<file path="config.mk">
export PLATFORM = ihp-sg13g2
export DESIGN_NAME = trace_ctrl
export DESIGN_NICKNAME = d
export VERILOG_FILES = /design/src/rtl/trace_ctrl.sv
export SDC_FILE = /design/constraint.sdc
export NUM_CORES = 1
export LEC_CHECK = 0
export BUFFER_PORTS_ARGS = -buffer_cell sg13g2_buf_2
export CELL_PAD_IN_SITES_DETAIL_PLACEMENT = 2
export CELL_PAD_IN_SITES_GLOBAL_PLACEMENT = 2
export CORE_MARGIN = 20
export CORE_UTILIZATION = 37
export CTS_CLUSTER_DIAMETER = 60
export DETAILED_ROUTE_END_ITERATION = 10
export PLACE_DENSITY = 0.83
export SETUP_SLACK_MARGIN = 0.3
export SLEW_MARGIN = 20
export SYNTH_ARGS = -nofsm -noshare
export SYNTH_HDL_FRONTEND = slang
export SYNTH_SLANG_ARGS = --single-unit
</file>
<file path="constraint.sdc">
create_clock -name mclk -period 2 [get_ports mclk]
set_input_delay 0 -clock mclk [delete_from_list [all_inputs] [get_ports mclk]]
set_output_delay 0 -clock mclk [all_outputs]
set_load 0.02 [all_outputs]
</file>
<file path="src/rtl/trace_ctrl.sv">
// Host-command parser and packet-channel arbiter for the RAM tracer.
// Define TRACE_CTRL_TIMEOUT_EN to compile in the ARG-state timeout counter.
module trace_ctrl #(
  parameter logic [15:0] CMD_TIMEOUT = 16'd48000
) (
  input  logic        mclk,
  input  logic        reset,
  input  logic [7:0]  cmd_data,
  input  logic        cmd_strobe,
  input  logic [1:0]  trace_type,
  input  logic [22:0] trace_payload,
  input  logic        trace_strobe,
  output logic [1:0]  packet_type,
  output logic [22:0] packet_payload,
  output logic        packet_strobe,
  output logic        trace_enable,
  output logic        trace_reads,
  output logic        turbo,
  output logic        cmd_error
);

  typedef enum logic {IDLE, ARG} state_t;

  localparam logic [7:0] OP_SET_FLAGS = 8'h01;
  localparam logic [7:0] OP_PING      = 8'h02;
  localparam logic [7:0] OP_CLEAR     = 8'h03;

  state_t      state, state_next;
  logic [7:0]  opcode;
  logic        pending;
  logic [7:0]  pending_arg;
  logic        arg_take;
  logic        timeout_hit;
  logic        ping_accept;
  logic        emit_status;
  logic        enable_next, reads_next, turbo_next, error_next;

`ifdef TRACE_CTRL_TIMEOUT_EN
  logic [15:0] wait_count;

  // Held at zero outside ARG so the first ARG cycle always starts from 0.
  always_ff @(posedge mclk or posedge reset) begin
    if (reset)
      wait_count <= 16'd0;
    else if (state == IDLE)
      wait_count <= 16'd0;
    else
      wait_count <= wait_count + 16'd1;
  end

  assign timeout_hit = (state == ARG) && !cmd_strobe &&
                       (wait_count == CMD_TIMEOUT - 16'd1);
`else
  logic [15:0] unused_timeout;
  assign unused_timeout = CMD_TIMEOUT;
  assign timeout_hit    = 1'b0;
`endif

  always_ff @(posedge mclk or posedge reset) begin
    if (reset)
      state <= IDLE;
    else
      state <= state_next;
  end

  always_comb begin
    state_next = state;
    arg_take   = 1'b0;
    case (state)
      IDLE: if (cmd_strobe) state_next = ARG;
      ARG: begin
        if (cmd_strobe) begin
          arg_take   = 1'b1;
          state_next = IDLE;
        end else if (timeout_hit) begin
          state_next = IDLE;
        end
      end
      default: state_next = IDLE;
    endcase
  end

  always_ff @(posedge mclk or posedge reset) begin
    if (reset)
      opcode <= 8'h00;
    else if (state == IDLE && cmd_strobe)
      opcode <= cmd_data;
  end

  // A PING is only dropped when the single status slot is still occupied.
  always_comb begin
    enable_next = trace_enable;
    reads_next  = trace_reads;
    turbo_next  = turbo;
    error_next  = cmd_error;
    ping_accept = 1'b0;
    if (arg_take) begin
      case (opcode)
        OP_SET_FLAGS: begin
          enable_next = cmd_data[0];
          reads_next  = cmd_data[1];
          turbo_next  = cmd_data[2];
        end
        OP_PING: begin
          if (pending) error_next  = 1'b1;
          else         ping_accept = 1'b1;
        end
        OP_CLEAR: error_next = 1'b0;
        default:  error_next = 1'b1;
      endcase
    end
    if (timeout_hit) error_next = 1'b1;
  end

  always_ff @(posedge mclk or posedge reset) begin
    if (reset) begin
      trace_enable <= 1'b0;
      trace_reads  <= 1'b1;
      turbo        <= 1'b0;
      cmd_error    <= 1'b0;
    end else begin
      trace_enable <= enable_next;
      trace_reads  <= reads_next;
      turbo        <= turbo_next;
      cmd_error    <= error_next;
    end
  end

  assign emit_status = pending && !trace_strobe;

  always_ff @(posedge mclk or posedge reset) begin
    if (reset) begin
      pending     <= 1'b0;
      pending_arg <= 8'h00;
    end else begin
      pending <= (pending && !emit_status) || ping_accept;
      if (ping_accept) pending_arg <= cmd_data;
    end
  end

  // Tracer always wins; status flags are sampled as the packet leaves.
  always_ff @(posedge mclk or posedge reset) begin
    if (reset) begin
      packet_strobe  <= 1'b0;
      packet_type    <= 2'b00;
      packet_payload <= 23'd0;
    end else if (trace_strobe) begin
      packet_strobe  <= 1'b1;
      packet_type    <= trace_type;
      packet_payload <= trace_payload;
    end else if (pending) begin
      packet_strobe  <= 1'b1;
      packet_type    <= 2'b11;
      packet_payload <= {cmd_error, turbo, trace_reads, trace_enable, 11'b0, pending_arg};
    end else begin
      packet_strobe  <= 1'b0;
      packet_type    <= 2'b00;
      packet_payload <= 23'd0;
    end
  end

endmodule

</file>
### Yosys cells after proc, flatten, opt, wreduce, memory -nomap -nowiden

Cells that the tools add are included.
W data, S select, Z words.

| storage, ports and cells | value |
|---|---|
| flip-flop bits (word level) | 48 |
| output and inout port bits | 30 |
| bits of input ports | 37 |

| cells by class | value |
|---|---|
| bitwise operators | 2 |
| reductions and logical operators | 8 |
| equal/unequal tests | 4 |
| muxes and demuxes | 15 |

Operators by type and width:

| cell | number |
|---|---|
| $mux W23 | 2 |
| $eq A8 B2 Y1 const B | 2 |
| $mux W1 | 9 |
| $eq A8 B1 Y1 const B | 1 |
| $mux W2 | 2 |
| $logic_and A1 B1 Y1 | 3 |
| $pmux W1 S3 | 1 |
| $reduce_and A3 Y1 | 1 |
| $logic_not A1 Y1 | 2 |
| $ne A2 B2 Y1 const B | 1 |
| $not A1 Y1 | 2 |
| $pmux W1 S2 | 1 |
| $reduce_and A2 Y1 | 1 |
| $logic_or A1 B1 Y1 | 1 |

### Logic depth before layout (Yosys ltp)

Gate-level depths: netlist of the first run.

| logic depth | value |
|---|---|
| depth after elaboration | 5 |
| depth in mapped cells | 5 |
| gate-level depth less buffers | 4 |

### Worst setup path after synthesis of the first run

OpenSTA, ideal clock, no wires.

| path | value |
|---|---|
| kind | reg2reg |
| from | register opcode[6] |
| to | register trace_enable |
| path buffers | 0 |
| data required time | 1.881 ns |
| slack | 1.030 ns |
| period minus slack after synthesis | 0.970 ns |
| arrival time | 0.851 ns |
| stages on the path, launching flop included | 5 |
| cell sequence | dfrbpq_1 > or4_1 > nor3_2 > nand4_1 > mux2_1 |

| on the way | value |
|---|---|
| cells in the longest elaborated chain, start to end | 2 |

RTL lines:

| what | RTL line | RTL |
|---|---|---|
| from (decl) | 29 | `logic [7:0] opcode;` |
| from (signal assigned) | 87 | `opcode <= cmd_data;` |
| $eq A8 B1 Y1 | 98 | `case (opcode)` |
| $reduce_and A2 Y1 (no source line) | - |  |
| to (signal assigned) | 122 | `trace_enable <= enable_next;` |
| to (decl) | 16 | `output logic trace_enable,` |

Every way passes these cells.
A chain may end at the register's enable or synchronous reset.

### Worst setup path in the final report of the first run

| path | value |
|---|---|
| from | register opcode[6] |
| to | register pending_arg[5] |

| on the way | value |
|---|---|
| cells in the longest elaborated chain, start to end | 3 |

RTL lines:

| what | RTL line | RTL |
|---|---|---|
| $eq A8 B2 Y1 | 98 |  |
| $mux W1 | 98 |  |
| $mux W1 | 97 | `if (arg_take) begin` |
| to (signal assigned) | 137 | `if (ping_accept) pending_arg <= cmd_data;` |
| to (decl) | 31 | `logic [7:0] pending_arg;` |

Every way passes these cells.

==> results of run 1 <==
## worst max path at each step
| stage | from | end | slack (ns) | cells after the start |
|---|---|---|---|---|
| after detailed placement | opcode[6] | pending_arg[6] | 0.82 | 5 |
| after global placement | opcode[6] | pending_arg[7] | 0.87 | 5 |
| after CTS | opcode[6] | pending_arg[5] | 0.80 | 5 |
| after global routing | opcode[6] | pending_arg[5] | 0.69 | 5 |
| final | opcode[6] | pending_arg[5] | 0.81 | 5 |
| after floorplan | reset | cmd_error | 0.95 | 1 |
## what timing repair did
item	4_1_cts	5_1_grt
setup buffers	0	0
endpoints found under the hold margin	44	0
hold buffers	35	0
## cell type report
class / count / area share (%)
inverters: 9 / 1.05
multi-input cells: 77 / 18.6
clock buffers: 9 / 2.79
flip-flops and latches: 48 / 50.2
repair buffers: 116 / 27.4
## report_power, final
part           internal [mW]  switching [mW]
clock network          0.165           0.198
logic                  0.174           0.130
registers               1.50          0.0687
## registers in the layout (all words and copies together) (netlist names)
register,count
packet_payload,23
opcode,8
pending_arg,8
packet_type,2
cmd_error,1
packet_strobe,1
pending,1
state,1
trace_enable,1
trace_reads,1
turbo,1
## routing by layer
layer | global-route usage, % | routed length [um] | vias up | part of all wire (%)
Metal4 | 0.237 | 168 | 0 | 2.0
Metal1 | - | - | 747 | -
Metal2 | 18.0 | 4790 | 683 | 58
Metal3 | 8.95 | 3370 | 22 | 40
Metal5 | 0 | 0 | - | 0
## Yosys cell counts
master / number / area (um2)
nand2b_1: 3 / 27.2
mux2_1: 17 / 308
a22oi_1: 5 / 54.2
nor3_2: 1 / 16.3
o21ai_1: 8 / 72.6
and2_1: 11 / 99.8
buf_4: 1 / 14.5
nor2_1: 2 / 14.5
buf_1: 6 / 43.5
or2_1: 1 / 9.07
inv_1: 9 / 49.0
xor2_1: 1 / 14.5
or4_1: 1 / 14.5
dfrbpq_1: 48 / 2350
nor2b_1: 1 / 9.07
nand2_1: 17 / 123
mux2_2: 1 / 20.0
nand4_1: 3 / 32.7
a21o_1: 2 / 25.4
a21oi_1: 3 / 27.2
## metrics by stage
step,std cells,hold slack (ns),total power [mW]
final,259,0.0246,2.24
after CTS,259,0.0193,2.25
after global routing,259,0.0229,2.32
after floorplan,141,0.0786,1.73
after global placement,215,0.156,1.83
after detailed placement,215,0.159,1.85
## critical path, delay by kind of cell (launching register included)
kind                   cells  cell delay (ns)
buffers and inverters      1             0.20
muxes                      1             0.18
and+or+nand+nor            3             0.50
DFF                        1             0.19
## logic make-up after synthesis
| group | after synthesis |
|---|---|
| flip-flops | 48 |
| AND/OR/NAND/NOR | 40 |
| XOR/XNOR | 1 |
| multiplexers | 18 |
| buffers and inverters | 16 |
| AO/OA/AOI/OAI | 18 |
## layout by cell type, fill, tap and decap left out, types with 8 or more instances in the layout
cell type,instances
nand2_1,17
and2_1,11
inv_1,9
buf_1,14
o21ai_1,8
dlygate4sd3_1,35
buf_4,9
mux2_1,17
dfrbpq_1,48
buf_2,67
==> results.md, run 1 <==
- Total clock sinks: 48
- CTS root buffer: buf_4
- Fraction of layout instances using a drive strength above 1: between 30% and 40%
- Capture endpoint of the worst hold path: packet_payload[19]
- Drt wl/cell: around 32 um
- Crit start category: register
- Share of the core filled with cells: 54.6%
- Worst endpoint data arrival time: 1.30 ns
- Cell type of the slowest stage on the worst timing path: or4_1
- Number of placed I/O pins: 67
- CTS tree: done
- Resize count post-CTS: 0
- Area overhead of the layout relative to synthesis: 40.7%
- Final RePlAce weighted congestion: about 0.50
- Post-synthesis sequential element count: 48
- Yosys warning count: 1
- Clock-pin slew reported for the worst setup and hold paths after clock tree synthesis: approximately 0.05 ns
- Cell count after synthesis: approximately 140
- Number of input and output port buffers inserted: 66
- Net Count, Synth: about 180
- Standby leakage power: 272 nW
- Multi-input gate area in the final layout: about 870 um2
- Part of the Yosys area used for sequential elements: 70.7%
- Worst supply voltage drop on vdd: 3.53 mV
- Count of endpoints failing hold in the final timing report: 0
- WS Path Type: reg2reg
- Worst path cell trace: or4_1 > nor3_2 > nand4_1 > buf_1 > mux2_1
- Post-synthesis cell area: 3330 um2
- Worst-case setup margin in the final layout: 0.812 ns
- Number of well taps: 0
- Start point of the worst hold path: trace_strobe
- Slew @ Worst Pin: 0.329 ns
- Wire length of the first global-routing pass: around 12,000 um
- Antenna violations before repair: 0
- Pwr Density: 479 nW/um2
- Maximum clock rate: 0.842 GHz
- Ratio of routed vias to standard cells: 5.61
- Fin crit share: about 59%
- Post-layout net count: between 200 and 300
- Xor/xnor share of the synthesized area: 0.436%
- Run status: complete, no violations
- Std cell rows: 24
- Overall routing resource usage: approximately 6.5%
- Total die area: 18,200 um2
- Worst-path fanout max: 8
- Vias in the first global route: 1,599
- Final critical-path required period: 1.19 ns
- Post-Place Cell Area: approximately 4000 um2
- FF-to-FF setup slack: 0.81 ns
- Number of violations of the max-capacitance limit: 0
- Reg2Reg Depth: 5
- Worst-case setup slack after placement: 0.816 ns
- Final-layout fill cell count: 500
- Req. time, crit path: 2.11 ns
- Syn Area/Cell: ~24 um2
- Clock Path Buffers: 2
- Complex-gate fraction of the synthesized area: between 5 and 6%
- Final antenna-violating net count: 0
- Total number of vias: approximately 1,500
- Worst skew pair latency: 0.23 ns
- Initial DRC count: between 40 and 50
- Post-synthesis share of cell area spent on and, or, nand and nor gates: 10.4%
- Unrepaired setup endpoints after global routing: no
- Pin count of the biggest net entering global routing: 9
- Cts bufs inserted: 9
- GRT Residual Overflow: 0
- Initial core utilization: 38.8%
- Finish-stage setup viols: 0
- Headroom to the max-slew limit: 86.9%
- DRC Markers: 0
- Die boundary height: 135 um
- Register Area: 2350 um2
- Final worst clock skew: 0.00169 ns
- # diodes: 0
- Sum of negative setup slack: 0 ns
- Area of all placed cells without fillers: 4680 um2
- Total length of routed wires: 8330 um
- Hold Path Stages: 3
- First-pass DRT Iterations: 4
- Mux share of post-synthesis cell area: 9.87%
- Largest family of logic cells by synthesized area: simple AND/OR/NAND/NOR gates
- Class of the tightest hold or removal check: in2reg
- Horizontal extent of the die: 135 um
- Area of the placeable core: around 8600 um2
- CP endpoint kind: register
- Number of max-fanout violations in the final report: 0
- Maximum level of the CTS H-tree: 3
- Total half-perimeter wirelength after legalization and detailed placement: 6000 um
- Max Transition Viols Final: 0
- Post-synthesis cell type count: 20
- End of the worst register-to-register path: pending_arg[5]
- Worst reg2reg startpoint: opcode[6]
- Delay of the slowest cell on the worst path: 0.22 ns
Note: power is estimated with default switching activity, not from simulation.
==> inputs of run 2 (changes only) <==
- ABC_AREA: default -> 1
- CORE_UTILIZATION: 37 -> 33
- PLACE_DENSITY: 0.83 -> 0.78
- clock period: 2 -> 1.2 ns (I/O delays scaled with it)
==> results.md, run 2 <==
- Run status: complete, no violations
- Area share of the leading cell type in the synthesized netlist: between 60% and 70%
- Delay of the slowest cell on the worst path: roughly 0.2 ns
- Clock Path Buffers: 2
- Post-synthesis cell area: 3460 um2
- Fin crit share: roughly four fifths
- Cell type of the slowest stage on the worst timing path: dfrbpq_2
- Vias in the first global route: 1,734
- Drt wl/cell: 26.7 um
- Number of placed I/O pins: 67
- Most repeated library cell on the critical path: nor2_2
- Wire length of the first global-routing pass: 12,500 um
- Number of input and output port buffers inserted: 66
- Yosys warning count: 1
- Ratio of routed vias to standard cells: 5.07
- Total power: 3.94 mW
- CTS tree: done
- Headroom to the max-slew limit: 93.3%
- Flip-flop count of the largest register after layout: 23
- Mux share of post-synthesis cell area: 0%
- Commonest cells in the synthesized netlist: 48 x dfrbpq_1, 48 x nand2_1, 39 x inv_1
- Final critical-path required period: 0.948 ns
- Final antenna-violating net count: 0
- Leading registers by flop count: packet_payload (23), opcode (8), pending_arg (8)
- Initial DRC count: 42
- Hold Path Stages: 3
- Worst reg2reg startpoint: opcode[5]
- Area contributors post-synth: dfrbpq_1 68%, nand2_1 10%, o21ai_1 8.9%
- Total die area: 20,300 um2
- WS Path Type: reg2reg
- Register with the most flip-flops: packet_payload
- Count of endpoints failing hold in the final timing report: 0
- Crit start category: register
- Worst-path fanout max: 5
- Critical path's top delay family: simple AND/OR/NAND/NOR gates
- Std cell rows: 26
- Class of the tightest hold or removal check: in2reg
- Total number of vias: 1,611
- Post-synthesis share of cell area spent on and, or, nand and nor gates: 14.2%
- Commonest cells after routing, fill and taps aside: 71 x buf_2, 48 x nand2_1, 43 x dfrbpq_1
- Part of the Yosys area used for sequential elements: 67.9%
- Net Count, Synth: around 230
- Worst endpoint data arrival time: 1.06 ns
- Initial core utilization: 34.5%
- Number of violations of the max-capacitance limit: 0
- First-pass DRT Iterations: 4
- Total length of routed wires: 8500 um
- Req. time, crit path: between 1 and 1.5 ns
- Start point of the worst hold path: cmd_data[2]
- Area overhead of the layout relative to synthesis: 42.8%
- Worst supply voltage drop on vdd: 10.1 mV
- Pin count of the biggest net entering global routing: 9
- Overall routing resource usage: 5.79%
- Pwr Density: 798 nW/um2
- Cts bufs inserted: 9
- FF-to-FF setup slack: 0.25 ns
- Sum of buffers and inverters on the critical path: 2
- Standby leakage power: between 300 and 400 nW
- Sum of negative setup slack: 0 ns
- Largest family of logic cells by synthesized area: simple AND/OR/NAND/NOR gates
- Post-synthesis cell type with the largest combined area: dfrbpq_1
- Post-synthesis cell type count: 15
- Complex-gate fraction of the synthesized area: 8.91%
- Final worst clock skew: 0.00515 ns
- Area of the placeable core: 10,000 um2
- Syn Area/Cell: 18.1 um2
- Number of well taps: 0
- Reg2Reg Depth: 7
- Max Transition Viols Final: 0
- Worst path cell trace: nor2_2 > nand2_2 > nor2_2 > nand3_1 > buf_2 > buf_8 > o21ai_1
- Post-layout net count: 357
- Number of max-fanout violations in the final report: 0
- End of the worst register-to-register path: pending_arg[0]
- Commonest non-fill, non-tap cell in the layout: buf_2
- Antenna violations before repair: 0
- Xor/xnor share of the synthesized area: 0.419%
- Launch point of the critical path: opcode[5]
- CTS root buffer: buf_4
- Post-synthesis sequential element count: 48
- Maximum level of the CTS H-tree: 3
- DRC Markers: 0
- CP endpoint kind: register
- Maximum clock rate: 1.06 GHz
- Cell depth of the worst setup path: 7
- Final RePlAce weighted congestion: 0.478
- Finish-stage setup viols: 0
- Slew @ Worst Pin: 0.169 ns
- Horizontal extent of the die: 142 um
- # diodes: 0
- Fraction of layout instances using a drive strength above 1: around 31%
- Worst skew pair latency: roughly 0.23 ns
- Die boundary height: approximately 140 um
- Total clock sinks: 48
- Total half-perimeter wirelength after legalization and detailed placement: roughly 5600 um
- Cell count after synthesis: 191
- GRT Residual Overflow: 0
- Unrepaired setup endpoints after global routing: yes
- Predominant post-synthesis flop cell: dfrbpq_1
- Capture endpoint of the worst hold path: pending_arg[2]
- Clock-pin slew reported for the worst setup and hold paths after clock tree synthesis: about 0.050 ns
run 2: cell count changes in the layout (fill, tap and decap cells not counted), moves of 11 or more:
| cell | delta |
|---|---|
| nand2_1 | +31 |
| inv_1 | +29 |
| o21ai_1 | +26 |
| mux2_1 | -17 |
| and2_1 | -11 |
run 2: layer usage:
metal | vias up | wire [um] | GRT usage [%]
Metal5 | - | 0 | 0
Metal4 | 0 | 38 | 0
Metal3 | 7 | 3020 | 7.07
Metal2 | 732 | 5440 | 17.4
Metal1 | 872 | - | -
run 2: power breakdown:
part | switching (mW) | total (mW) | internal (mW)
logic | 0.344 | 0.645 | 0.301
clock network | 0.340 | 0.616 | 0.276
registers | 0.119 | 2.68 | 2.56
run 2: cell families (layout without fill, tap and decap cells):
group | count (synthesis) | after routing
flip-flops | 48 | 48
AO/OA/AOI/OAI | 34 | 34
AND/OR/NAND/NOR | 62 | 62
buffers and inverters | 46 | 173
XOR/XNOR | 1 | 1
run 2: final cells by class:
cell class,instances,area [um2]
flip-flops and latches,48,2360
clock buffers,9,131
repair buffers,125,1420
fillers,645,5100
multi-input cells,97,820
inverters,39,214
run 2: worst max-delay path by stage:
| stage | end |
|---|---|
| 6_report | pending_arg[0] |
| 5_1_grt | pending_arg[2] |
| 4_1_cts | pending_arg[7] |
| 3_5_place_dp | pending_arg[7] |
| 3_3_place_gp | pending_arg[5] |
| 2_1_floorplan | pending_arg[0] |
run 2: repair_timing:
| action | CTS | global route |
|---|---|---|
| endpoints found under the setup margin | 9 | 13 |
| pin swaps | 0 | 4 |
| resized for setup | 4 | 9 |
| cloned | 0 | 0 |
| setup buffers | 3 | 3 |
| endpoints found under the hold margin | 38 | 0 |
| hold buffers | 37 | 0 |
run 2: metrics by stage:
stage | area (um2) | hold slack (ns) | cells | util [%] | setup slack (ns)
global placement | 4100 | 0.147 | 266 | 40.8 | 0.264
CTS | 4870 | 0.00989 | 315 | 48.5 | 0.291
finish | 4940 | 0.00327 | 318 | 49.2 | 0.252
detailed placement | 4100 | 0.153 | 266 | 40.8 | 0.218
floorplan | 3460 | 0.0786 | 191 | - | 0.413
global route | 4940 | -0.00229 | 318 | 49.2 | 0.184
run 2: tightest hold or removal path: stages:
cell     delay, ns
buf_2         0.06
inv_1         0.08
o21ai_1       0.07
==> inputs of run 3 (changes only) <==
- ABC_AREA: 1 -> 0
- CORE_UTILIZATION: 33 -> 34
- PLACE_DENSITY: 0.78 -> 0.77
- clock period: 1.2 -> 0.9 ns (I/O delays scaled with it)
==> results.md, run 3 (synthesis gave the netlist of run 1 again) <==
- Max Transition Viols Final: 0
- Final worst hold slack: 0.0243 ns
- Switching power share of the total: 18.9%
- Total clock sinks: 48
- Worst-case setup slack after placement: -0.135 ns
- Count of endpoints failing hold in the final timing report: 0
- Total number of vias: 1,550
- Overall routing resource usage: roughly 6.6%
- Maximum clock rate: 0.946 GHz
- Ratio of routed vias to standard cells: between 5 and 6
- First-pass DRT Iterations: 4
- Unrepaired setup endpoints after global routing: yes
- Worst supply voltage drop on vdd: 8.53 mV
- Leading registers by flop count: packet_payload (23), opcode (8), pending_arg (8)
- Hold Path Stages: 3
- Commonest cells after routing, fill and taps aside: 71 x buf_2, 42 x dfrbpq_1, 34 x dlygate4sd3_1
- Horizontal extent of the die: 139 um
- Cts bufs inserted: 9
- Final RePlAce weighted congestion: about 0.51
- Final-layout fill cell count: 544
- Final antenna-violating net count: 0
- Worst reg2reg startpoint: opcode[6]
- Area overhead of the layout relative to synthesis: 50.2%
- Initial DRC count: between 100 and 150
- Area of the placeable core: 9300 um2
- Std cell rows: 25
- Pwr Density: around 1100 nW/um2
- Req. time, crit path: 1.02 ns
- Register Area: between 2000 and 2500 um2
- Finish-stage setup viols: 12
- CTS root buffer: buf_4
- End of the worst register-to-register path: pending_arg[7]
- CP endpoint kind: register
- Share of the core filled with cells: 53.8%
- Wire length of the first global-routing pass: 13,600 um
- Violated checks: negative setup slack
- Worst-path fanout max: 3
- Antenna violations before repair: 0
- GR Util Metal3: 7.96%
- Final worst clock skew: approximately 0.0058 ns
- WS Path Type: reg2reg
- Headroom to the max-slew limit: 92.4%
- Number of input and output port buffers inserted: 66
- Capture endpoint of the worst hold path: pending
- Pin count of the biggest net entering global routing: 9
- Number of max-fanout violations in the final report: 0
- FF-to-FF setup slack: -0.16 ns
- Slew @ Worst Pin: 0.191 ns
- Grt peak-use layer: Metal2
- Worst endpoint data arrival time: 1.18 ns
- Metal2 capacity usage during global routing: 20.0%
- Post-layout net count: 315
- Total half-perimeter wirelength after legalization and detailed placement: 6070 um
- # diodes: 0
- Initial core utilization: 35.8%
- Vias in the first global route: 1,726
- Final critical-path required period: approximately 1.1 ns
- Crit start category: register
- Total die area: between 15,000 and 20,000 um2
- Commonest non-fill, non-tap cell in the layout: buf_2
- Worst skew pair latency: 0.23 ns
- Clock power share: about 17%
- Flip-flop count of the largest register after layout: 23
- Multi-input gate area in the final layout: slightly below 900 um2
- Number of well taps: 0
- Register with the most flip-flops: packet_payload
- Count of non-filler cells in the finished layout: roughly 280
- Number of violations of the max-capacitance limit: 0
- Class of the tightest hold or removal check: in2reg
- Drt wl/cell: 32.5 um
- GRT Residual Overflow: 0
- Number of cells in the design after placement: 227
- Reg power frac: 65.8%
- Total length of routed wires: 9200 um
- Portion of total power attributed to combinational logic: 16.8%
- Number of placed I/O pins: 67
- Clock-pin slew reported for the worst setup and hold paths after clock tree synthesis: 0.05 ns
- DRC Markers: 0
- Start point of the worst hold path: trace_strobe
- CTS tree: done
- Standby leakage power: 305 nW
- Fraction of layout instances using a drive strength above 1: 36.0%
- Maximum level of the CTS H-tree: 3
- Die boundary height: 139 um
- Reg2Reg Depth: 5
- Net switching power figure: 1.01 mW
- Internal portion of total power: between 4 and 5 mW
- Clock Path Buffers: 2
- Worst-case setup margin in the final layout: -0.158 ns
- Run status: finished with violations
- Total power: 5.34 mW
- Metal4 track demand over resource: 0%
- Fin crit share: 118%
## run 3: power groups by stage
stage	combinational (mW)	clock, mW	sequential, mW
after floorplan	0.343	0	3.53
after global routing	0.960	1.03	3.53
final	0.896	0.929	3.52
after detailed placement	0.649	0	3.54
after global placement	0.618	0	3.51
after CTS	0.799	0.932	3.50
## run 3: cell type report
type                    instances  share of cell area [%]
clock buffers                  16                    3.63
flip-flops and latches         48                    47.3
multi-input cells              77                    17.8
repair buffers                133                    30.2
inverters                       9                    1.13
## run 3: worst max-delay path by stage
| stage | startpoint | endpoint | slack (ns) |
|---|---|---|---|
| floorplan | opcode[6] | trace_enable | -0.05 |
| global placement | opcode[6] | pending_arg[3] | -0.10 |
| detailed placement | opcode[6] | pending_arg[6] | -0.14 |
| CTS | opcode[6] | pending_arg[6] | -0.15 |
| global route | opcode[6] | pending_arg[7] | -0.21 |
| finish | opcode[6] | pending_arg[7] | -0.16 |
## run 3: repair_timing
item	CTS	global route
setup buffers	2	4
pin swaps	0	1
endpoints found under the setup margin	36	40
endpoints found under the hold margin	44	0
gates resized for setup	8	13
hold buffers	34	0
## run 3: worst max-delay path: stages, from the launching register on
cell,delay (ns)
dfrbpq_2,0.19
or4_1,0.21
nor3_2,0.11
nand4_1,0.13
buf_1,0.14
mux2_1,0.16
## run 3: stage by stage
step                instance area (um2)  setup TNS, ns
floorplan                          3370         -0.403
global placement                   4110         -0.967
detailed placement                 4110          -1.37
CTS                                4910          -1.56
global route                       5000          -2.26
finish                             5000          -1.64
## run 3: metal layers
| metal | routed length, um | vias to the layer above |
|---|---|---|
| Metal1 | - | 789 |
| Metal2 | 6080 | 751 |
| Metal3 | 3090 | 10 |
| Metal4 | 30 | 0 |
| Metal5 | 0 | - |
